[src/rtl/spi_bus_arbiter.sv]
// Round-robin arbiter sharing one spi_master between two requesters.
// Optional WAIT timeout abort is compiled in when SPI_ARB_TIMEOUT_EN is defined.
module spi_bus_arbiter #(
    parameter int DATA_W  = 8,
    parameter int TIMEOUT = 1023
) (
    input  logic              clk,
    input  logic              rst_n,
    input  logic              req0,
    input  logic              req1,
    input  logic [DATA_W-1:0] data0,
    input  logic [DATA_W-1:0] data1,
    output logic              grant0,
    output logic              grant1,
    output logic              done0,
    output logic              done1,
    output logic [DATA_W-1:0] rx0,
    output logic [DATA_W-1:0] rx1,
    output logic              m_start,
    output logic [DATA_W-1:0] m_data,
    input  logic              m_busy,
    input  logic              m_done,
    input  logic [DATA_W-1:0] m_rx,
    output logic              err
);

    localparam logic [1:0] S_IDLE  = 2'd0;
    localparam logic [1:0] S_START = 2'd1;
    localparam logic [1:0] S_WAIT  = 2'd2;
    localparam logic [1:0] S_DONE  = 2'd3;

    logic [1:0]        r_state;
    logic              r_last;     // winner of the latest grant; also the owner while busy
    logic              r_grant0;
    logic              r_grant1;
    logic              r_done0;
    logic              r_done1;
    logic              r_m_start;
    logic [DATA_W-1:0] r_m_data;
    logic [DATA_W-1:0] r_rx0;
    logic [DATA_W-1:0] r_rx1;

    logic w_req_any;
    logic w_pick1;
    logic w_timeout;

    assign w_req_any = req0 | req1;
    // Requester 1 wins when alone, or when both ask and requester 0 had the bus last.
    assign w_pick1   = req1 & (~req0 | ~r_last);

`ifdef SPI_ARB_TIMEOUT_EN
    localparam int               CNT_W    = $clog2(TIMEOUT + 1);
    localparam logic [CNT_W-1:0] CNT_LAST = CNT_W'(TIMEOUT - 1);

    logic [CNT_W-1:0] r_cnt;
    logic             r_err;

    // Abort on the WAIT cycle that would bring the count to TIMEOUT; m_done wins a tie.
    assign w_timeout = (r_state == S_WAIT) && !m_done && (r_cnt == CNT_LAST);

    always_ff @(posedge clk or negedge rst_n) begin
        if (!rst_n) begin
            r_cnt <= '0;
            r_err <= 1'b0;
        end else begin
            r_err <= w_timeout;
            if (r_state != S_WAIT) begin
                r_cnt <= '0;
            end else if (!m_done) begin
                r_cnt <= r_cnt + 1'b1;
            end
        end
    end

    assign err = r_err;
`else
    logic [31:0] w_unused_timeout;

    assign w_unused_timeout = TIMEOUT;
    assign w_timeout        = 1'b0;
    assign err              = 1'b0;
`endif

    // NOTE: sequential state uses non-blocking assignments so every register
    // samples pre-edge values regardless of statement order.
    always_ff @(posedge clk or negedge rst_n) begin
        if (!rst_n) begin
            // NOTE: rx0/rx1 are plain registers, not a memory, so they take the async reset too.
            r_state   <= S_IDLE;
            r_last    <= 1'b1;
            r_grant0  <= 1'b0;
            r_grant1  <= 1'b0;
            r_done0   <= 1'b0;
            r_done1   <= 1'b0;
            r_m_start <= 1'b0;
            r_m_data  <= '0;
            r_rx0     <= '0;
            r_rx1     <= '0;
        end else begin
            case (r_state)
                S_IDLE: begin
                    if (!m_busy && w_req_any) begin
                        r_state   <= S_START;
                        r_last    <= w_pick1;
                        r_grant0  <= ~w_pick1;
                        r_grant1  <= w_pick1;
                        r_m_start <= 1'b1;
                        r_m_data  <= w_pick1 ? data1 : data0;
                    end
                end
                S_START: begin
                    r_m_start <= 1'b0;
                    r_state   <= S_WAIT;
                end
                S_WAIT: begin
                    if (m_done) begin
                        r_state <= S_DONE;
                        if (r_last) begin
                            r_rx1   <= m_rx;
                            r_done1 <= 1'b1;
                        end else begin
                            r_rx0   <= m_rx;
                            r_done0 <= 1'b1;
                        end
                    end else if (w_timeout) begin
                        // Aborted transfer: report completion but keep the old rx word.
                        r_state <= S_DONE;
                        r_done1 <= r_last;
                        r_done0 <= ~r_last;
                    end
                end
                S_DONE: begin
                    r_state  <= S_IDLE;
                    r_grant0 <= 1'b0;
                    r_grant1 <= 1'b0;
                    r_done0  <= 1'b0;
                    r_done1  <= 1'b0;
                end
                default: begin
                    r_state <= S_IDLE;
                end
            endcase
        end
    end

    assign grant0  = r_grant0;
    assign grant1  = r_grant1;
    assign done0   = r_done0;
    assign done1   = r_done1;
    assign rx0     = r_rx0;
    assign rx1     = r_rx1;
    assign m_start = r_m_start;
    assign m_data  = r_m_data;

endmodule

[config.mk]
export PLATFORM = ihp-sg13g2
export DESIGN_NAME = spi_bus_arbiter
export DESIGN_NICKNAME = d
export VERILOG_FILES = /design/src/rtl/spi_bus_arbiter.sv
export SDC_FILE = /design/constraint.sdc
export NUM_CORES = 1
export LEC_CHECK = 0
export BUFFER_PORTS_ARGS = -buffer_cell sg13g2_buf_2
export CAP_MARGIN = 20
export CORE_UTILIZATION = 45
export DETAILED_ROUTE_END_ITERATION = 8
export PLACE_DENSITY = 0.75
export SLEW_MARGIN = 20
export SYNTH_ARGS = -nofsm -noshare
export SYNTH_HDL_FRONTEND = slang
export SYNTH_SLANG_ARGS = --single-unit
[constraint.sdc]
create_clock -name clk -period 1.5 [get_ports clk]
set_input_delay 0.3 -clock clk [delete_from_list [all_inputs] [get_ports clk]]
set_output_delay 0.3 -clock clk [all_outputs]
set_load 0.02 [all_outputs]
==> impl.org, run 1 <==
** Power
- For this design the ratio of total power to cell area is between 1000 and 1500 nW/µm².
- Total chip power :: around 3.2 mW
- Summed over all cells, the static leakage comes to approximately 150 nW.
- Worst vdd rail ir drop :: 0.00875 V

** Clocking
- Root Driver :: buf_4
- Worst-path clk slew :: ~40 ps
- TritonCTS built the clock tree.
- Inserted Clock Buffers :: 9
- Gates resized, CTS repair :: 0
- For the worst-skew pair, the clock arrives at the later sink with an insertion delay of roughly 210 ps.
- In this run the post-CTS setup repair buffer count came out at 0.
- Maximum level of the CTS H-tree :: 3
- The clock net in this run drives a total of 32 sinks.
- Hold buffers post-CTS :: 0
- Maximum count of clock buffers along a single path :: 2

** Layout
- At the end of the flow, the number of nets in the layout was ~220.
- Share of the core filled with cells in the final layout :: 59.2%
- Number of non-filler instances in the completed layout :: about 190
- Area grow syn2layout :: 25.6%
- The number of antenna diodes in the final layout is 0.
- Share of post-route cells with drive strength above 1 :: 37.8%

** Yosys
- Number of warnings issued by yosys :: 1
- Sequential cells were found to cover between 60% and 70% of the synthesized design area.
- Summed over all instances, the cell type with the most area after synthesis is dfrbpq_1.
- Average cell area after synthesis :: approximately 22 µm²
- Fraction of post-synthesis cell area in the top cell type by area :: between 60% and 70%
- After synthesis the cells add up to around 2500 µm².
- Net Count, Synth :: 144
- In the synthesized netlist the dominant register cell turns out to be dfrbpq_1.
- Top post-synthesis cells by area :: dfrbpq_1 (63%), mux2_1 (12%), o21ai_1 (5.1%)
- Post-synthesis cell type count :: 18
- After synthesis the netlist holds a flip-flop and latch count of 32.
- After technology mapping, the gate count stands at about 110.

** Critical path
- Data arrival time at the worst-slack endpoint :: 1270 ps
- For this run, the slowest stage of the critical path takes between 300 and 400 ps.
- For the worst setup path, the data required time is around 1600 ps.
- STA classifies the critical path startpoint as a register.
- Cell breakdown of the critical path :: nand2_1, nor3_2, mux2_1
- The critical path is of the register to register type.
- The critical path contains buffers and inverters numbering 0 combined.
- Total number of cells along the worst setup path :: 3
- Critical path fanouts, max :: 8
- Critical path's slowest cell :: nor3_2
- The worst setup path is captured at a register.
- The kind of cell with the highest combined delay along the critical path is simple AND/OR/NAND/NOR gates.
- For the worst flop-to-flop path, the logic depth is 3.

** Outcome
- Status :: completed

** Global route
- Entering global routing, the biggest net connects 9 pins.
- The first global-routing pass estimated 7750 µm of wire.
- Number of global-route vias before repair :: 1229
- After global routing the overflow that remains totals 0.
- Global routing consumed, over all layers together, ~6% of the routing resources.
- Antenna violations before repair :: 0

** Min path
- In this run the worst hold path is classified as primary input to register.
- Hold-critical path depth :: 3

** Floorplan
- Die width :: roughly 110 µm
- The floorplan step defined a core boundary enclosing around 5300 µm².
- The die covers between 10000 and 15000 µm².
- The initialized floorplan defines 19 standard-cell rows.
- Well Taps :: 0
- Starting Density :: ~47%
- Vertical die dimension :: 110 µm
- Top-level I/O count :: 60

** Timing
- Shortest period the worst path allows :: ~1200 ps
- Adding up every negative setup slack in the final design gives 0 ps.
- Unrepaired setup endpoints after global routing :: no
- Final Skew :: roughly 3.3 ps
- Hold violation total from the final report :: 0
- Hold timing on the final database bottoms out at a slack of 281 ps.
- Timing would allow up to ~0.85 GHz.
- Final critical-path share of the clock period :: between 70% and 80%
- Final setup fails :: 0
- Worst slew margin relative to its limit :: ~84%
- Measured slew at the worst slew-check pin :: 401 ps
- The final-report max-slew violation count is 0.
- Max-fanout violation count :: 0

** Job
- Max-cap violations in this run came to 0.

** Drt
- Via count :: 1062
- Total wire length :: approximately 5000 µm
- Post-route DRC violation count :: 0
- After the first detailed-routing iteration, the DRC count stood at 30.
- The pre-antenna-repair detailed-routing pass consisted of 4 iterations.
- Vias per cell :: 5.74
- Total routed wire length on the Metal2 layer :: 2310 µm
- The count of nets left with antenna violations once routing finished came out at 0.
- Mean routed wirelength per cell :: 26.9 µm
- Summed over all nets, wire length on Metal3 after detailed routing comes to ~2700 µm.
- Metal4 Wirelength :: 0 µm

** Placed design
- In this run the tool buffered the top-level ports with 58 buffer cells.
- Gp weighted congestion :: 0.597
- Placed Instances :: about 180
- Detailed placement ended at an HPWL of ~4100 µm.
## through the flow
stage,cell area [µm²],setup slack (ps)
3_3_place_gp,3010,300
3_5_place_dp,3010,262
4_1_cts,3140,308
5_1_grt,3140,211
6_report,3140,328
2_1_floorplan,2500,475
## synthesized netlist by cell type, drive strengths merged (3+ instances only)
cell,count
dfrbpq,32
o21ai,14
buf,5
inv,14
nor3,3
nand3,3
mux2,16
nand2,4
a22oi,9
nand3b,8
## area by class of cell
cell class / count / area (µm²)
flip-flops and latches: 32 / 1570
clock buffers: 9 / 131
repair buffers: 67 / 591
fillers: 292 / 2160
inverters: 14 / 76.2
tie cells: 1 / 7.26
multi-input cells: 62 / 771
## routing by layer
layer | part of all wire, % | GRT usage (%) | vias up
Metal3 | 54 | 11.1 | 0
Metal2 | 46 | 13.2 | 498
Metal4 | 0 | 0 | 0
Metal1 | - | - | 564
Metal5 | 0 | 0 | -
## worst reg2reg max path: cells and delay by family, from the launching register on
family / cells / stage delay [ps]
AND/OR/NAND/NOR: 2 / 550
flip-flops: 1 / 260
multiplexers: 1 / 240
## logic make-up after synthesis
| family | count (synthesis) | share of synthesized area (%) |
|---|---|---|
| xor+xnor | 1 | 0.580 |
| simple gates | 21 | 9.28 |
| other cells | 1 | 0.290 |
| buf+inv | 19 | 6.31 |
| compound gates | 24 | 9.34 |
| flops | 32 | 62.6 |
| mux | 16 | 11.6 |
## flip-flops by register name, summed over array words and instances, names as in the netlist
register  count
grant0        1
done1         1
m_data        8
rx1           8
r_state       2
m_start       1
grant1        1
done0         1
r_last        1
rx0           8
## final timing paths
kind | from | endpoint | slack (ps)
hold / removal | m_done | done0 | 280
hold reg to reg | done0 | done0 | 290
setup reg to reg | r_state[1] | rx0[3] | 330
min in group asynchronous | rst_n | rx1[3] | 320
max in group asynchronous | rst_n | rx0[3] | 890
setup / recovery | r_state[1] | rx0[3] | 330
## layout by cell type (no fill, tap or decap)
master / Yosys / final
buf_2: 0 / 58
mux2_1: 16 / 16
buf_4: 1 / 9
nand3_1: 3 / 3
inv_1: 14 / 14
a22oi_1: 9 / 9
o21ai_1: 14 / 14
and2_1: 1 / 1
tielo: 1 / 1
xor2_1: 1 / 1
nand3b_1: 8 / 8
buf_1: 3 / 9
nand2b_1: 1 / 1
nand2_1: 4 / 4
a21oi_1: 1 / 1
dfrbpq_1: 32 / 32
nor2_1: 1 / 1
nor3_2: 3 / 3
## power by group
| group | internal, mW | total [mW] | switching (mW) |
|---|---|---|---|
| Sequential | 1.70 | 1.86 | 0.162 |
| Combinational | 0.435 | 0.936 | 0.501 |
| Clock | 0.219 | 0.399 | 0.180 |
| Total | 2.35 | 3.20 | 0.843 |
Power figures use the tool's default switching activity.
==> run 2, diff against run 1 <==
--- a/config.mk
+++ b/config.mk
@@ -5,11 +5,12 @@
 export SDC_FILE = /design/constraint.sdc
 export NUM_CORES = 1
 export LEC_CHECK = 0
+export ABC_AREA = 1
 export BUFFER_PORTS_ARGS = -buffer_cell sg13g2_buf_2
 export CAP_MARGIN = 20
 export CORE_UTILIZATION = 45
 export DETAILED_ROUTE_END_ITERATION = 8
-export PLACE_DENSITY = 0.75
+export PLACE_DENSITY = 0.74
 export SLEW_MARGIN = 20
 export SYNTH_ARGS = -nofsm -noshare
 export SYNTH_HDL_FRONTEND = slang
==> constraint.sdc (replaced) <==
create_clock -name clk -period 1.2 [get_ports clk]
set_input_delay 0.24 -clock clk [delete_from_list [all_inputs] [get_ports clk]]
set_output_delay 0.24 -clock clk [all_outputs]
set_load 0.02 [all_outputs]
==> impl.org, run 2 <==
** Drt
- Total routed wire length on the Metal2 layer :: around 2700 µm
- In the detailed route, the total length drawn on Metal3 is roughly 2600 µm.
- In the routed layout, each cell is associated on average with a via count of approximately 5.2.
- Detailed routing placed a total of ~19 µm of wire on Metal4.
- First-iteration detailed-routing DRC count :: 61
- Once detail routing completed, the nets flagged for antenna violations numbered 0.
- Total wire length :: roughly 5300 µm
- The final route contains between 1000 and 1500 vias.
- Dividing the detail-routed wire length by the instance count gives roughly 23 µm.
- DR pass1 iterations :: 4
- For this run, design rule violations remaining after detail routing come to 0.

** Critical path
- The critical path in this run is classified as register to register.
- Data on the critical path arrives at its endpoint at between 1000 and 1500 ps.
- Worst setup SP type :: register
- At the worst endpoint, the required time is between 1000 and 1500 ps.
- Of all nets on the critical path, the largest fanout is 8.
- STA classifies the critical path endpoint as a register.
- The setup check on the worst reg-to-reg path leaves a slack of between 200 and 250 ps.

** Power
- The analysis attributes to net switching a power of between 1 and 1.5 mW.
- The analysis attributes to cell leakage a power of approximately 150 nW.
- Per report_power, the combinational group accounts for a little under a third of the total.
- Cell internal power was estimated by the tool at 2.86 mW.
- Power Dens Cells :: roughly 1200 nW/µm²
- Portion of total power attributed to sequential cells :: a little under three fifths
- Worst vdd rail ir drop :: 0.00564 V
- In this run switching power makes up about 28% of total power.
- The clock network accounts for between 10% and 20% of the total power.

** Yosys
- The number of different library cells used by synthesis comes to 17.
- After synthesis, the mean cell area works out to approximately 17 µm².
- Proportion of synthesized area in mux cells :: 0%
- Counting flops and latches in the post-synthesis netlist gives 32.
- Mapped Area :: around 2700 µm²
- The commonest cells after synthesis are nand2_1 (49), dfrbpq_1 (32), o21ai_1 (22).
- Net Count, Synth :: around 190
- Of the post-synthesis cell area, the dominant cell type holds about three fifths.
- Number of instances in the synthesized netlist :: 156
- Top post-synthesis cells by area :: dfrbpq_1 (59%), nand2_1 (13%), nand2_2 (7.8%)
- Most frequently used cell type in the post-synthesis netlist :: nand2_1
- The synthesized netlist devotes 26.5% of its cell area to simple gates.
- Sequential area share after synthesis :: roughly 59%
- Post-synthesis xor/xnor area fraction :: 0%
- Most common flop cell mapped by yosys :: dfrbpq_1
- Main combinational cell family by area after synthesis :: simple AND/OR/NAND/NOR gates
- Number of warnings issued by yosys :: 1
- Dominant cell type by area after synthesis :: dfrbpq_1
- The synthesized netlist devotes just under 8% of its cell area to compound gates.

** Floorplan
- Starting Density :: around half
- Area of the core :: about 5500 µm²
- Vertical die dimension :: 112 µm
- During tapcell insertion the tool placed 0 well taps.
- From left edge to right edge, the die measures roughly 110 µm.
- The floorplan has 19 rows.
- The die covers roughly 13000 µm².
- Pin placement for this block handled 60 I/O pins.

** Timing
- Measured slew at the worst slew-check pin :: about 220 ps
- Max-fanout violation count :: 0
- The routed design could run at a clock period as short as between 900 and 1000 ps.
- The number of endpoints with negative hold slack in the final report is 0.
- The final critical path takes up 79.7% of the cycle.
- Total Neg Setup Slack :: 0 ps
- Hold slack final :: about 220 ps
- Setup violations remaining at the end of the flow were counted as 0.
- Final Skew :: about 2.4 ps
- Based on the critical path, the design can be clocked at up to roughly 1.0 GHz.
- Unrepaired setup endpoints after global routing :: no
- The final-report max-slew violation count came to 0.
- Measured against its own limit, the worst slew margin works out to 91.2%.

** Global route
- Overall overflow remaining after global route :: 0
- Global-route wire length before repair :: between 8000 and 9000 µm
- Global-route usage over all layers :: roughly 6.3%
- Antenna violations before repair :: 0
- Entering global routing, the biggest net connects 9 pins.
- Number of global-route vias before repair :: about 1400

** Layout
- Share of post-route cells with drive strength above 1 :: roughly 39%
- Most common cell after layout, fill and taps aside :: buf_2
- The repair_antennas step left the layout with diodes totalling 0.
- Sequential Area :: about 1600 µm²
- The filler cells instantiated in the layout total ~300.
- The area growth from synthesis to layout is 25.4%.
- Number of nets at the end of the flow :: about 270
- Leaving out fill and tap cells, the most frequent cells in the layout are buf_2 (59), nand2_1 (49), dfrbpq_1 (32).
- Area of combinational cells with multiple inputs :: between 900 and 1000 µm²

** Clocking
- Number of sinks on the clock net :: 32
- Worst-path clk slew :: 40 ps
- Hold buffers post-CTS :: 0
- The clock reaches the later pin of the worst-skew pair after 210 ps.
- Post-CTS timing repair inserted 0 buffers for setup.
- In this run the number of H-tree levels came out at 3.
- Counting the buffers created by CTS gives 9.
- Maximum count of clock buffers along a single path :: 2
- After clock tree synthesis, the repair step resized 0 gates.
- Root Driver :: buf_4
- TritonCTS built the clock tree.

** Job
- Across the run, the number of max-cap violations was 0.

** Placed design
- The congestion estimate from routability-driven global placement came to 0.598.
- The wire-length estimate of the detail-placed layout is about 4500 µm.
- Port Buffer Count :: slightly below 60

** Outcome
- Status :: completed

** Min path
- In this run the worst hold path is classified as primary input to register.
[run 2: cell types whose count changed after synthesis, sizes merged, moves of 3 or more]
cell and delta:
a22oi -9, mux2 -16, nand2 +64, nand3 +5, nand3b -8, nor2 +3, o21ai +8
[run 2: per-stage QoR]
step	total power, mW	cell area [µm²]	setup slack [ps]	cells	util, %
6_report	3.98	3340	243	235	61.0
5_1_grt	4.23	3340	117	235	61.0
4_1_cts	4.03	3340	228	235	61.0
3_5_place_dp	3.52	3210	171	226	58.6
3_3_place_gp	3.47	3210	206	226	58.6
2_1_floorplan	3.00	2670	347	156	-
[run 2: final timing paths]
check	startpoint	to	cells after the start
max	r_state[1]	rx0[6]	5
min	m_rx[7]	rx0[7]	3
max reg2reg	r_state[1]	rx0[6]	5
min reg2reg	rx1[4]	rx1[4]	2
max in group asynchronous	rst_n	rx0[3]	2
min in group asynchronous	rst_n	m_data[4]	2
[run 2: kinds of logic (layout without fill, tap and decap cells)]
kind of cell	Yosys count	count (layout)
simple gates	83	83
flops	32	32
compound gates	23	23
buf+inv	17	96
other cells	1	1
[run 2: per-layer routing]
| layer | vias to the layer above | GRT usage, % | share of wire, % |
|---|---|---|---|
| Metal1 | 677 | - | - |
| Metal2 | 550 | 14.8 | 51 |
| Metal3 | 6 | 11.0 | 49 |
| Metal4 | 0 | 0 | 0.36 |
| Metal5 | - | 0 | 0 |
[run 2: final cells by class]
type,instances,area share (%)
Multi-Input combinational cell,106,27.4
Clock buffer,9,3.91
Timing Repair Buffer,75,19.5
Tie cell,1,0.217
Inverter,12,2.12
Sequential cell,32,46.9
[run 2: critical path: stages, from the launching register on]
cell      delay (ps)
dfrbpq_1         220
nand2_2           80
nor2_1           120
nand2_2          120
buf_1            170
o21ai_1          120
[run 2: power by group through the flow]
stage	Combinational (mW)	Clock, mW	Sequential, mW
2_1_floorplan	0.491	0	2.51
3_3_place_gp	1.19	0	2.28
3_5_place_dp	1.22	0	2.30
4_1_cts	1.22	0.519	2.29
5_1_grt	1.33	0.572	2.33
6_report	1.19	0.501	2.28
==> run 3, diff against run 2 <==
--- a/config.mk
+++ b/config.mk
@@ -10,7 +10,7 @@
 export CAP_MARGIN = 20
 export CORE_UTILIZATION = 45
 export DETAILED_ROUTE_END_ITERATION = 8
-export PLACE_DENSITY = 0.74
+export PLACE_DENSITY = 0.77
 export SLEW_MARGIN = 20
 export SYNTH_ARGS = -nofsm -noshare
 export SYNTH_HDL_FRONTEND = slang
==> constraint.sdc (replaced) <==
create_clock -name clk -period 0.81 [get_ports clk]
set_input_delay 0.162 -clock clk [delete_from_list [all_inputs] [get_ports clk]]
set_output_delay 0.162 -clock clk [all_outputs]
set_load 0.02 [all_outputs]
==> impl.org, run 3 (synthesis results as in run 2) <==
** Outcome
- The flow ran to the end, but the final reports show violations.
- The checks that failed: negative setup slack.

** Placed design
- Once detailed placement completed, the half-perimeter wirelength came to approximately 4500 µm.
- The congestion estimate from routability-driven global placement came to approximately 0.58.
- In this run the tool buffered the top-level ports with 58 buffer cells.

** Drt
- Number of nets with antenna violations after routing :: 0
- After detailed routing, the total wire length is roughly 5600 µm.
- DR pass1 iterations :: 4
- Post-route DRC violation count :: 0
- Vias per cell :: a little over 5
- Mean routed wirelength per cell :: roughly 22 µm
- In this run, the number of DRC markers left after iteration 0 of detailed routing was 82.
- Via count :: approximately 1300

** Clocking
- Inserted Clock Buffers :: 9
- Maximum count of clock buffers along a single path :: 2
- Worst-path clk slew :: 40 ps
- Number of sinks on the clock net :: 32
- Maximum level of the CTS H-tree :: 3
- Hold buffers post-CTS :: 0
- The clock reaches the later pin of the worst-skew pair after roughly 220 ps.
- The root buffer cell chosen for the clock tree is buf_4.
- TritonCTS built the clock tree.

** Floorplan
- Starting Density :: approximately 49%
- The die is around 110 µm wide.
- The die covers about 13000 µm².
- The floorplan has 19 rows.
- The design received a total of 0 well taps at floorplan.
- In this run the standard cell core region covers approximately 5500 µm².
- Top-level I/O count :: 60
- Measured along the y axis, the die boundary spans ~110 µm.

** Global route
- Global-route wire length before repair :: just under 9000 µm
- Metal4 usage in global routing :: 0%
- Antenna violations before repair :: 0
- In the global route stage, Metal3 resource usage came out at 11.1%.
- The layer flagged by global routing as most heavily used is Metal2.
- Pin count of the biggest net entering global routing :: 9
- Number of global-route vias before repair :: 1450
- After global routing the overflow that remains totals 0.
- Global routing usage on Metal2 :: between 10% and 20%
- Global-route usage over all layers :: between 6 and 7%

** Critical path
- CP max stage delay :: 200 ps
- Kind of critical path :: register to register
- STA classifies the critical path startpoint as a register.
- Sort of element at the end of the critical path :: register
- The signal on the critical path passes through nor2_2, inv_2, nor3_2, buf_2, inv_4, buf_8, nand2_2, nand2_2.
- Cell family with most CP delay :: buffers and inverters
- STA puts the critical path data arrival time at around 980 ps.
- The critical path contains buffers and inverters numbering 4 combined.
- For the worst setup path, the data required time is between 900 and 1000 ps.
- Critical path fanouts, max :: 5
- The largest individual stage delay along the critical path comes from the cell dfrbpq_2.
- Among the stages of the critical path, the cell type that occurs most often is nand2_2.

** Layout
- Share of post-route cells with drive strength above 1 :: 48.3%
- Most common cell after layout, fill and taps aside :: buf_2
- Relative to the synthesized area, the layout overhead comes to 41.5%.
- For this run, the post-layout net count is 286.
- Cells fill 68.8% of the core in the end.
- The top cell types in the final layout, fill and taps aside, are buf_2 (64), nand2_1 (39), dfrbpq_1 (30).
- The number of antenna diodes in the final layout is 0.

** Timing
- Shortest period the worst path allows :: approximately 900 ps
- The final-report max-slew violation count came to 0.
- Final Skew :: approximately 3.3 ps
- Max-fanout violation count :: 0
- In the finished design, the share of the clock period the worst path needs comes to 109%.
- Final setup fails :: 17
- Setup slack on the critical path of the routed design comes to -74.4 ps.
- Hold violation total from the final report :: 0
- Derived from the worst setup path, the maximum achievable clock frequency is around 1.1 GHz.
- Unrepaired setup endpoints after global routing :: yes
- The worst pin sits at a relative slew slack of between 80% and 90%.
- Measured slew at the worst slew-check pin :: ~250 ps

** Power
- Worst vdd rail ir drop :: between 0.015 and 0.02 V
- For this design the static power due to leakage is 134 nW.
- Power spread over the standard cell area amounts to approximately 1700 nW/µm².
- Total chip power :: ~6.5 mW

** Job
- Across the run, the number of max-cap violations was 0.

** Min path
- Worst Hold Class :: primary input to register
## run 3: area by class of cell
type / count / area (µm²)
Fill cell: 280 / 1710
Clock buffer: 16 / 181
Inverter: 12 / 74.4
Timing Repair Buffer: 94 / 974
Multi-Input combinational cell: 106 / 962
Tie cell: 1 / 7.26
Sequential cell: 32 / 1570
## run 3: what timing repair did
item | CTS | global route
resized for setup | 3 | 22
pin swaps | 2 | 11
setup endpoints to repair | 27 | 31
gates cloned | 0 | 0
setup buffers | 5 | 4
## run 3: worst register-to-register path, stage by stage (launching register included)
cell      delay [ps]
dfrbpq_2         200
nor2_2            70
inv_2             40
nor3_2           120
buf_2            130
inv_4             40
buf_8             80
nand2_2           30
nand2_2           40
## run 3: worst paths after layout
kind                       startpoint        end  slack (ps)  depth (start not counted)
setup / recovery           r_state[1]  m_data[2]         -70                          8
hold / removal                m_rx[0]     rx1[0]         140                          3
setup reg to reg           r_state[1]  m_data[2]         -70                          8
hold reg to reg             m_data[0]  m_data[0]         290                          2
max in group asynchronous       rst_n      done1         210                          3
min in group asynchronous       rst_n     rx0[7]         180                          1
## run 3: layer usage
layer	share of wire (%)	routed length, µm
Metal2	50	2820
Metal5	0	0
Metal4	0.83	47
Metal3	49	2770
## run 3: where the power goes
group	total [mW]	internal, mW	switching, mW
clock network	0.879	0.502	0.377
registers	3.41	3.14	0.265
logic	2.18	0.994	1.18
total	6.46	4.64	1.83
## run 3: stage by stage
| step | hold slack (ps) | setup WS, ps | cell area (µm²) | std cells | setup TNS [ps] |
|---|---|---|---|---|---|
| after global routing | 118 | -127 | 3770 | 261 | -2570 |
| after floorplan | 259 | -0.861 | 2670 | 156 | -6.03 |
| after CTS | 131 | -15.2 | 3650 | 259 | -52.5 |
| final | 137 | -74.4 | 3770 | 261 | -657 |
| after global placement | 276 | -12.8 | 3400 | 237 | -99.8 |
| after detailed placement | 279 | -51.9 | 3410 | 238 | -633 |
